===== src/rtl/ring_buf_pkg.sv =====
// rtl/ring_buf_pkg.sv - shared defaults and pointer/count width helpers for pixel_ring_buffer
package ring_buf_pkg;

  localparam int DEFAULT_WIDTH = 8;
  localparam int DEFAULT_DEPTH = 16;
  localparam int DEFAULT_RESET = 0;

  function automatic int ptr_width(input int depth);
    return (depth > 1) ? $clog2(depth) : 1;
  endfunction

  function automatic int count_width(input int depth);
    return ptr_width(depth) + 1;
  endfunction

  localparam int DEFAULT_PTR_W = ptr_width(DEFAULT_DEPTH);
  localparam int DEFAULT_CNT_W = count_width(DEFAULT_DEPTH);

  typedef logic [DEFAULT_PTR_W-1:0] ptr_t;
  typedef logic [DEFAULT_CNT_W-1:0] cnt_t;

endpackage


===== src/rtl/ring_ptr.sv =====
// rtl/ring_ptr.sv - wrapping pointer counter with clear and increment
module ring_ptr
  import ring_buf_pkg::*;
#(
  parameter int DEPTH = DEFAULT_DEPTH,
  localparam int PW = ptr_width(DEPTH)
) (
  input  logic          clk,
  input  logic          n_rst,
  input  logic          clear,
  input  logic          inc,
  output logic [PW-1:0] ptr
);

  // DEPTH is a power of two, so wrapping is plain binary overflow.
  always_ff @(posedge clk) begin
    if (!n_rst || clear) begin
      ptr <= '0;
    end else if (inc) begin
      ptr <= ptr + PW'(1);
    end
  end

endmodule


===== src/rtl/pixel_ring_buffer.sv =====
// rtl/pixel_ring_buffer.sv - circular pixel FIFO with occupancy count; RING_PEEK_EN adds random-access peek
module pixel_ring_buffer
  import ring_buf_pkg::*;
#(
  parameter int WIDTH = DEFAULT_WIDTH,
  parameter int DEPTH = DEFAULT_DEPTH,
  parameter logic [WIDTH-1:0] RESET = WIDTH'(DEFAULT_RESET),
  localparam int PW = ptr_width(DEPTH),
  localparam int CW = count_width(DEPTH)
) (
  input  logic             clk,
  input  logic             n_rst,
  input  logic             clear,
  input  logic             in_valid,
  output logic             in_ready,
  input  logic [WIDTH-1:0] in_data,
  output logic             out_valid,
  input  logic             out_ready,
  output logic [WIDTH-1:0] out_data,
`ifdef RING_PEEK_EN
  input  logic [PW-1:0]    peek_idx,
  output logic [WIDTH-1:0] peek_data,
  output logic             peek_valid,
`endif
  output logic [CW-1:0]    count
);

  if (DEPTH < 2 || (DEPTH & (DEPTH - 1)) != 0) begin : g_depth_check
    $error("pixel_ring_buffer: DEPTH must be a power of two >= 2");
  end

  logic [WIDTH-1:0] mem [DEPTH];
  logic [PW-1:0]    wr_ptr;
  logic [PW-1:0]    rd_ptr;
  logic             push;
  logic             pop;

  // Handshake outputs come only from the count register, never from in_valid/out_ready.
  assign in_ready  = (count != CW'(DEPTH));
  assign out_valid = (count != '0);
  assign push      = in_valid && in_ready;
  assign pop       = out_valid && out_ready;
  assign out_data  = mem[rd_ptr];

  ring_ptr #(.DEPTH(DEPTH)) u_wr_ptr (
    .clk   (clk),
    .n_rst (n_rst),
    .clear (clear),
    .inc   (push),
    .ptr   (wr_ptr)
  );

  ring_ptr #(.DEPTH(DEPTH)) u_rd_ptr (
    .clk   (clk),
    .n_rst (n_rst),
    .clear (clear),
    .inc   (pop),
    .ptr   (rd_ptr)
  );

  always_ff @(posedge clk) begin
    if (!n_rst || clear) begin
      for (int i = 0; i < DEPTH; i++) begin
        mem[i] <= RESET;
      end
    end else if (push) begin
      mem[wr_ptr] <= in_data;
    end
  end

  always_ff @(posedge clk) begin
    if (!n_rst || clear) begin
      count <= '0;
    end else if (push && !pop) begin
      count <= count + CW'(1);
    end else if (pop && !push) begin
      count <= count - CW'(1);
    end
  end

`ifdef RING_PEEK_EN
  logic [PW-1:0] peek_ptr;

  assign peek_ptr   = rd_ptr + peek_idx;
  assign peek_data  = mem[peek_ptr];
  assign peek_valid = ({1'b0, peek_idx} < count);
`endif

endmodule


===== config.mk =====
export PLATFORM = asap7
export DESIGN_NAME = pixel_ring_buffer
export DESIGN_NICKNAME = d
export VERILOG_FILES = /design/src/rtl/ring_buf_pkg.sv /design/src/rtl/ring_ptr.sv /design/src/rtl/pixel_ring_buffer.sv
export SDC_FILE = /design/constraint.sdc
export NUM_CORES = 1
export LEC_CHECK = 0
export BUFFER_PORTS_ARGS = -buffer_cell BUFx3_ASAP7_75t_R
export CORE_MARGIN = 0.75
export CORE_UTILIZATION = 50
export CORNER = WC
export DETAILED_ROUTE_END_ITERATION = 10
export GPL_ROUTABILITY_DRIVEN = 1
export HOLD_SLACK_MARGIN = 8.0
export PLACE_DENSITY = 0.79
export SLEW_MARGIN = 30
export SYNTH_ARGS = -nofsm -noshare
export SYNTH_HDL_FRONTEND = slang
export SYNTH_SLANG_ARGS = --single-unit

===== constraint.sdc =====
# times in ps, capacitances in fF
create_clock -name clk -period 625 [get_ports clk]
set_input_delay 31.25 -clock clk [delete_from_list [all_inputs] [get_ports clk]]
set_output_delay 31.25 -clock clk [all_outputs]
set_load 2 [all_outputs]

==> metrics.yaml, run 1 <==
root_buffer: "BUFx4"
worst_hold_path_type: "in2reg"
ys.warnings.count: 1
grt_max_degree: 62
vias: 8488
hold_viol: 0
clk_pin_slew_worst_paths_ps: 23
avgRoutedWirePerCell_um: 2.31
synthCells: 951
powerDensity_nw_per_um2: 3990
synth_nets: 965
status: "finished, final reports clean"
clk_path_buf_depth: 2
io_buffers: 27
nFillCells: 1088
synth_top_cell_area_share_pct: 37.3
nets: 960
io_pins: 28
core-area_sq_um: 223
synth_largest_area_cell: "DFFHQNx1"
synth_cell_types: 34
antennaDiodeCount: 0
rr_endpoint: "count[3]$_SDFFE_PP0P_"
netlist_top_cells_area: "DFFHQNx1 (37%), AND3x1 (13%), AO21x1 (9.6%)"
multi_input_area_sq_um: 60.3
setup_viol: 0
reg2reg_slack_ps: 31
start_util_pct: 50.9
grt_pass1_vias: 7458
first_pass_iters: 4
ir_worst_vdd_mv: 1.57
syn-cell-area_sq_um: 114
drive_gt1_share_pct: 26.4
die-area_sq_um: 274
place_area_sq_um: 113
post-route-drc-count: 0
area_delta_synth_final_pct: 5.91
numCtsBuffers: 17
slew_viol_final: 0
setup-tns-final_ps: 0
crit_fanout: 41
fin_crit_ps: 608
min_from: "in_data[7]"
fmax_mhz: 1640
rr_worst_depth: 11
reg2reg_from: "count[0]$_SDFFE_PP0P_"
crit_type: "reg2out"
cts.sinks: 145
crit_arrival_ps: 577
ant_nets: 0
hpwl_mm: 1.52
rsz0062_at_grt: "false"
grtUsageTotal_pct: 10.9
via_per_inst: 7.95
synth_common_cells: "AND3x1 (174), DFFHQNx1 (145), AO21x1 (124), INVx1 (79), NOR2x1 (77)"
synthArstFlopShare_pct: 0
syn_avg_cell_area_sq_um: 0.119
crit_required_ps: 594
ys.flop_type: "DFFHQNx1"
min_period_over_period_pct: 97.3
cp-start-kind: "flip-flop"
crit_end: "out_data[4]"
slew_headroom_pct: 42.4
tightest_slew_ps: 184
wl_mm: 2.47
htree_levels: 4
grt_pass1_wl_mm: 3.86
clk-insertion-delay-late_ps: 125
drtIter0Drc: 332
cts_setup_buffers: 0
routabilityCongestion: 0.563
die_h_um: 16.6
chipWidth_um: 16.6
power.leakage_nw: 1680
seq_area_sq_um: 42.3
fp-row-count: 55
crit_path_end_kind: "output port"
fin_area_sq_um: 120
globalRoute.totalOverflow: 0
yosysMostFrequentCell: "AND3x1"
ys_seq_area_share_pct: 37.3
ys_seq_elements: 145
cts_tree: "built"
drv_cap: 0
fin_skew_ps: 7.79
## metrics by stage
| step | setup slack (ps) | instances | hold slack (ps) | power [mW] | util, % |
|---|---|---|---|---|---|
| 4_1_cts | 9.03 | 1068 | 11.5 | 0.479 | 53.9 |
| 3_3_place_gp | 49.5 | 1019 | 99.0 | 0.263 | 50.8 |
| 3_5_place_dp | 36.9 | 1019 | 101 | 0.263 | 50.8 |
| 2_1_floorplan | 66.6 | 951 | 59.4 | 0.257 | - |
| 5_1_grt | 0.644 | 1068 | 9.25 | 0.487 | 53.9 |
| 6_report | 17.0 | 1068 | 14.7 | 0.479 | 53.9 |
## kinds of logic after synthesis
group	count (synthesis)	synth area share (%)
simple gates	407	32.2
compound gates	226	20.0
buf+inv	166	9.60
flops	145	37.3
xor+xnor	5	0.719
fa+ha+maj	2	0.295
## sequential cells by signal, indices dropped and copies added, names as in the netlist, named ones only
signal	count
mem	128
count	5
u_rd_ptr.ptr	4
u_wr_ptr.ptr	4
## worst min path at each step
stage / slack (ps) / cells past startpoint / endpoint
3_5_place_dp: 101 / 2 / mem[7][4]$_SDFFCE_PN0P_
6_report: 15 / 4 / mem[15][7]$_SDFFCE_PN0P_
3_3_place_gp: 99 / 2 / flip-flop
2_1_floorplan: 59 / 2 / mem[0][7]$_SDFFCE_PN0P_
4_1_cts: 12 / 4 / mem[15][7]$_SDFFCE_PN0P_
5_1_grt: 9 / 4 / mem[15][7]$_SDFFCE_PN0P_
## final cells by class
type	count	share of cell area [%]
Clock buffer	26	4.32
Clock inverter	5	0.327
Inverter	81	2.98
Multi-Input combinational cell	640	50.2
Sequential cell	145	35.2
Tap cell	110	2.67
Timing Repair Buffer	61	4.31
## metal layers
| layer | routed length (um) | track usage (%) | up-vias | part of all wire [%] |
|---|---|---|---|---|
| M7 | 0 | 0 | - | 0 |
| M6 | 0 | 0 | 0 | 0 |
| M5 | 32 | 1.83 | 0 | 1.3 |
| M4 | 324 | 3.08 | 42 | 13 |
| M3 | 1230 | 22.0 | 693 | 50 |
| M2 | 885 | 25.9 | 4527 | 36 |
| M1 | - | - | 3226 | - |
## critical path, cell delays in order (launching register included)
cell and delay, ps:
DFFHQNx3 125, BUFx5 84, OA211x2 74, OA33x2 60
OA211x2 63, BUFx3 34
## report_power, final
group | switching (mW) | leakage [nW] | internal [mW]
clock | 0.0848 | 112 | 0.137
sequential | 0.00115 | 366 | 0.218
combinational | 0.0237 | 1200 | 0.0127
total | 0.110 | 1680 | 0.368
## cell usage in the layout (no fill, tap or decap), types with 8 or more instances in the layout
master / count
BUFx2: 28
AO21x2: 24
NAND2x1: 74
NOR2x1: 77
AND2x2: 43
BUFx10: 18
DFFHQNx1: 143
OA33x2: 8
OA211x2: 66
BUFx3: 28
INVx1: 79
AO21x1: 124
AND3x1: 174
OR4x1: 12
## what timing repair did
action / in CTS / in global routing
setup endpoints to repair: 2 / 8
hold endpoints to repair: 132 / 0
hold buffers: 18 / 0
cloned: 0 / 0
gates resized for setup: 1 / 1
Power figures use the tool's default switching activity.
==> run 2: changes to the inputs <==
Settings changed: RECOVER_POWER from default to 100.
==> run 2 against run 1 <==
Flip-flop and latch count unchanged. Routed wire length up 0.16%. Setup slack improved by 0.83 ps. Cell count stayed put. Fmax rose by 0.14%. Cell area down 0.34%. Die area unchanged. Non-clock buffer count unchanged. Sequential share of layout area is 0.12 points higher. Power is essentially flat. Critical endpoint unchanged.
==> metrics.yaml, run 2 (same netlist as run 1, synthesis figures left out) <==
status: "finished, final reports clean"
drv_cap: 0
globalRoute.totalOverflow: 0
first_pass_iters: 4
placed_cells: 1019
reg_top3: "mem (128), count (5)"
total_power_mw: 0.479
root_buffer: "BUFx4"
layout.cells.most_common: "AND3x1"
vias: 8523
crit_path_end_kind: "output port"
chipWidth_um: 16.6
wl_m4_um: 309
antennaDiodeCount: 0
grt_pass1_vias: 7458
tightest_slew_ps: 184
final_util_pct: 53.7
ant_nets: 0
powerDensity_nw_per_um2: 4000
drtIter0Drc: 291
post-route-drc-count: 0
core-area_sq_um: 223
final_cell_mix: "AND3x1 (174), DFFHQNx1 (143), AO21x1 (124)"
hpwl_mm: 1.52
routabilityCongestion: 0.563
clk-insertion-delay-late_ps: 125
fmax_mhz: 1650
slew_headroom_pct: 42.3
area_delta_synth_final_pct: 5.55
crit_arrival_ps: 576
worst_hold_path_type: "in2reg"
min_period_over_period_pct: 97.2
clk_path_buf_depth: 2
cpMaxStageDelayCell: "DFFHQNx3"
fin_cells: 1068
nets: 960
nFillCells: 1094
cts_tree: "built"
fin_area_sq_um: 120
crit_chain: "BUFx5 -> OA211x2 -> OA33x2 -> OA211x2 -> BUFx3"
critPathMaxStageDelay_ps: 124
fin_crit_ps: 607
wl_m2_um: 897
crit_top_cell: "OA211x2"
die-area_sq_um: 274
drive_gt1_share_pct: 25.8
crit_fanout: 41
numCtsBuffers: 17
slew_viol_final: 0
rsz0062_at_grt: "false"
avgRoutedWirePerCell_um: 2.31
wl_m3_mm: 1.24
place_area_sq_um: 113
hold_slack_ps: 13.6
clk_pin_slew_worst_paths_ps: 24
power.leakage_nw: 1670
setup-tns-final_ps: 0
pre_cts_ws_ps: 36.9
largest_reg_flops: 128
cts.sinks: 145
start_util_pct: 50.9
cp-start-kind: "flip-flop"
io_buffers: 27
setup_viol: 0
io_pins: 28
grt_max_degree: 62
via_per_inst: 7.98
layout_setup_ws_ps: 17.8
crit_type: "reg2out"
grt_pass1_wl_mm: 3.86
die_h_um: 16.6
top_register: "mem"
cts_setup_buffers: 0
fp-row-count: 55
wl_mm: 2.47
ir_worst_vdd_mv: 1.57
htree_levels: 4
grtUsageTotal_pct: 10.9
crit_required_ps: 594
hold_viol: 0
fin_skew_ps: 7.36
run 2: path summary, 6_finish.rpt:
path                              to  cells after the start                    startpoint  slack, ps
max                      out_data[4]                      5                     flip-flop         18
max reg2reg    count[3]$_SDFFE_PP0P_                     11         count[0]$_SDFFE_PP0P_         31
min          mem[8][2]$_SDFFCE_PN0P_                      4                    in_data[2]         14
min reg2reg                flip-flop                      2  u_rd_ptr.ptr[0]$_SDFFE_PP0P_         96
run 2: layer usage:
| layer | up-vias | track usage (%) | part of all wire [%] |
|---|---|---|---|
| M5 | 4 | 1.83 | 1.1 |
| M3 | 646 | 22.0 | 50 |
| M7 | - | 0 | 0 |
| M4 | 42 | 3.08 | 13 |
| M2 | 4605 | 25.9 | 36 |
| M1 | 3226 | - | - |
| M6 | 0 | 0 | 0.040 |
run 2: area by class of cell:
class	count	area [sq um]	share of cell area (%)
sequential	145	42.3	35.3
clock inverter	5	0.394	0.329
inverter	81	3.56	2.97
tap	110	3.21	2.68
clock buffer	26	5.19	4.33
multi-input combinational	640	60.0	50.1
timing repair buffer	61	5.09	4.25
run 2: where the power goes:
| part | leakage [nW] | switching, mW | internal (mW) |
|---|---|---|---|
| combinational | 1190 | 0.0236 | 0.0125 |
| clock | 112 | 0.0850 | 0.137 |
| sequential | 366 | 0.00115 | 0.218 |
| total | 1670 | 0.110 | 0.368 |
run 2: repair_timing:
action                                  4_1_cts  5_1_grt
gates resized for setup                       1        1
pin swaps                                     0        0
hold buffers                                 18        0
endpoints found under the setup margin        2        8
endpoints found under the hold margin       132        0
run 2: critical path: cells and delay by family, from the launching register on:
| kind | cells | cell delay [ps] |
|---|---|---|
| flip-flops | 1 | 124 |
| buffers and inverters | 2 | 118 |
| AO/OA/AOI/OAI | 3 | 197 |
==> run 3: changes to the inputs <==
Settings changed: ABC_AREA from default to 1.
==> run 3 against run 2 <==
Sequential share of layout area is 5.0 points higher. Clock power down 5%. Via count is 24% lower. First-iteration DRC count down 47%. Critical path type unchanged.
==> metrics.yaml, run 3 <==
synth_cell_types: 28
seq_area_sq_um: 42.3
hpwl_mm: 1.33
chipWidth_um: 15.4
reg_top3: "mem (128), count (5)"
cpMaxStageDelayCell: "DFFHQNx3"
fp-row-count: 51
critPathMaxStageDelay_ps: 122
htree_levels: 4
synth_largest_area_cell: "DFFHQNx1"
setup-tns-final_ps: 0
ys_seq_elements: 145
start_util_pct: 50.5
p_int_mw: 0.368
io_pins: 28
pwr-share-comb_pct: 11.2
die_h_um: 15.4
rsz0062_at_grt: "false"
fin_crit_ps: 614
root_buffer: "BUFx4"
power_switching_mw: 0.119
synthCells: 643
crit_fanout: 64
rr_endpoint: "mem[0][6]$_SDFFCE_PN0P_"
grt_pass1_wl_mm: 3.15
ys.flop_type: "DFFHQNx1"
vias: 6518
powerDensity_nw_per_um2: 4660
crit_required_ps: 594
routabilityCongestion: 0.587
multi_input_area_sq_um: 48.2
final_cell_mix: "DFFHQNx1 (143), OAI22x1 (128), AO21x1 (95)"
min_from: "in_valid"
ys_seq_area_share_pct: 44.0
first_pass_iters: 4
largest_reg_flops: 128
synth_common_cells: "DFFHQNx1 (145), OAI22x1 (128), AO21x1 (95), AOI21x1 (48), BUFx2 (38)"
nFillCells: 875
grt_max_degree: 65
layout_setup_ws_ps: 11.2
cts_tree: "built"
power.leakage_nw: 1290
min_period_over_period_pct: 98.2
wl_mm: 1.98
synth_top_cell_area_share_pct: 44.0
yosysMostFrequentCell: "DFFHQNx1"
synth_nets: 657
area_delta_synth_final_pct: 9.14
worst_hold_path_type: "in2reg"
wl_m4_um: 219
clk-insertion-delay-late_ps: 124
slew_viol_final: 0
swShare_pct: 24.4
drive_gt1_share_pct: 21.0
cts.sinks: 145
grt_pass1_vias: 5911
tightest_slew_ps: 227
ant_nets: 0
slew_headroom_pct: 29.0
status: "finished, final reports clean"
wl_m2_um: 714
reg2reg_from: "count[0]$_SDFFE_PP0P_"
clk_path_buf_depth: 2
hold_viol: 0
nets: 683
crit_path_end_kind: "output port"
pre_cts_ws_ps: 67.0
setup_viol: 0
rr_worst_depth: 9
fin_cells: 784
die-area_sq_um: 236
crit_arrival_ps: 583
globalRoute.totalOverflow: 0
clkPwrFrac_pct: 43.3
netlist_top_cells_area: "DFFHQNx1 (44%), OAI22x1 (19%), AO21x1 (8.7%)"
crit_top_cell: "AO21x1"
min_to: "u_wr_ptr.ptr[0]$_SDFFE_PP0P_"
crit_type: "reg2out"
syn-cell-area_sq_um: 96.1
synthArstFlopShare_pct: 0
hold_depth: 6
top_register: "mem"
via_per_inst: 8.31
crit_chain: "BUFx6f -> AO21x1 -> AO21x1 -> AND2x2 -> AOI21x1 -> AO32x1 -> BUFx3"
ir_worst_vdd_mv: 2.09
seq_power_share_pct: 45.5
avgRoutedWirePerCell_um: 2.52
io_buffers: 27
critPathTopFamily: "compound AO/OA/AOI/OAI gates"
clk_pin_slew_worst_paths_ps: 22
path_buf_inv: 2
fin_skew_ps: 7.44
antennaDiodeCount: 0
layout.cells.most_common: "DFFHQNx1"
placed_cells: 740
cp-start-kind: "flip-flop"
reg2reg_slack_ps: 33
ys.warnings.count: 1
drv_cap: 0
syn_avg_cell_area_sq_um: 0.149
core-area_sq_um: 190
drtIter0Drc: 155
numCtsBuffers: 17
post-route-drc-count: 0
wl_m3_um: 994
grtUsageTotal_pct: 10.8
fmax_mhz: 1630
## run 3: cells by family after synthesis
logic type / Yosys count / synth area share, %
simple gates: 118 / 13.1
xor+xnor: 2 / 0.334
fa+ha+maj: 1 / 0.212
buf+inv: 82 / 5.68
compound gates: 295 / 36.7
flops: 145 / 44.0
## run 3: tightest hold or removal path, cell delays in order
cell and delay [ps]:
BUFx2 19, BUFx3 23, BUFx2 25, OAI21x1 18
NOR2x1 22, NOR2x1 19
## run 3: what timing repair did
action | 4_1_cts | 5_1_grt
endpoints found under the hold margin | 24 | 0
resized for setup | 1 | 3
setup endpoints to repair | 2 | 3
pin swaps | 0 | 0
hold buffers | 12 | 0
cloned | 0 | 0
setup buffers | 0 | 0
## run 3: power by group through the flow
| stage | combinational, mW | clock, mW | sequential, mW |
|---|---|---|---|
| 6_report | 0.0546 | 0.212 | 0.222 |
| 2_1_floorplan | 0.0460 | 0 | 0.228 |
| 3_5_place_dp | 0.0539 | 0 | 0.229 |
| 5_1_grt | 0.0567 | 0.219 | 0.222 |
| 4_1_cts | 0.0551 | 0.212 | 0.222 |
| 3_3_place_gp | 0.0531 | 0 | 0.229 |
## run 3: stage by stage
| step | util (%) | hold slack [ps] | cell area [sq um] | power [mW] |
|---|---|---|---|---|
| 2_1_floorplan | - | 64.8 | 96.1 | 0.274 |
| 3_3_place_gp | 51.9 | 76.2 | 98.8 | 0.282 |
| 3_5_place_dp | 51.9 | 76.1 | 98.8 | 0.283 |
| 4_1_cts | 55.2 | 9.33 | 105 | 0.489 |
| 5_1_grt | 55.1 | 9.87 | 105 | 0.498 |
| 6_report | 55.1 | 12.1 | 105 | 0.488 |
## run 3: area by class of cell
cell class,count,share of cell area [%]
Sequential cell,145,40.4
Inverter,36,1.59
Clock buffer,27,4.74
Tap cell,102,2.84
Multi-Input combinational cell,416,46.0
Clock inverter,5,0.375
Timing Repair Buffer,53,4.10
## run 3: routing by layer
metal	GRT usage, %	share of wire, %
M2	26.2	36
M3	21.2	50
M4	2.38	11
M5	3.06	2.3
M6	0	0
M7	0	0.051
## run 3: worst max path at each step
| stage | start | end | slack (ps) | depth (start not counted) |
|---|---|---|---|---|
| after floorplan | count[2]$_SDFFE_PP0P_ | count[3]$_SDFFE_PP0P_ | 108 | 10 |
| after global placement | count[0]$_SDFFE_PP0P_ | mem[0][0]$_SDFFCE_PN0P_ | 71 | 9 |
| after detailed placement | count[0]$_SDFFE_PP0P_ | mem[11][4]$_SDFFCE_PN0P_ | 67 | 9 |
| after CTS | flip-flop | out_data[5] | 12 | 8 |
| after global routing | flip-flop | out_data[7] | 0.06 | 8 |
| final | flip-flop | out_data[4] | 11 | 7 |
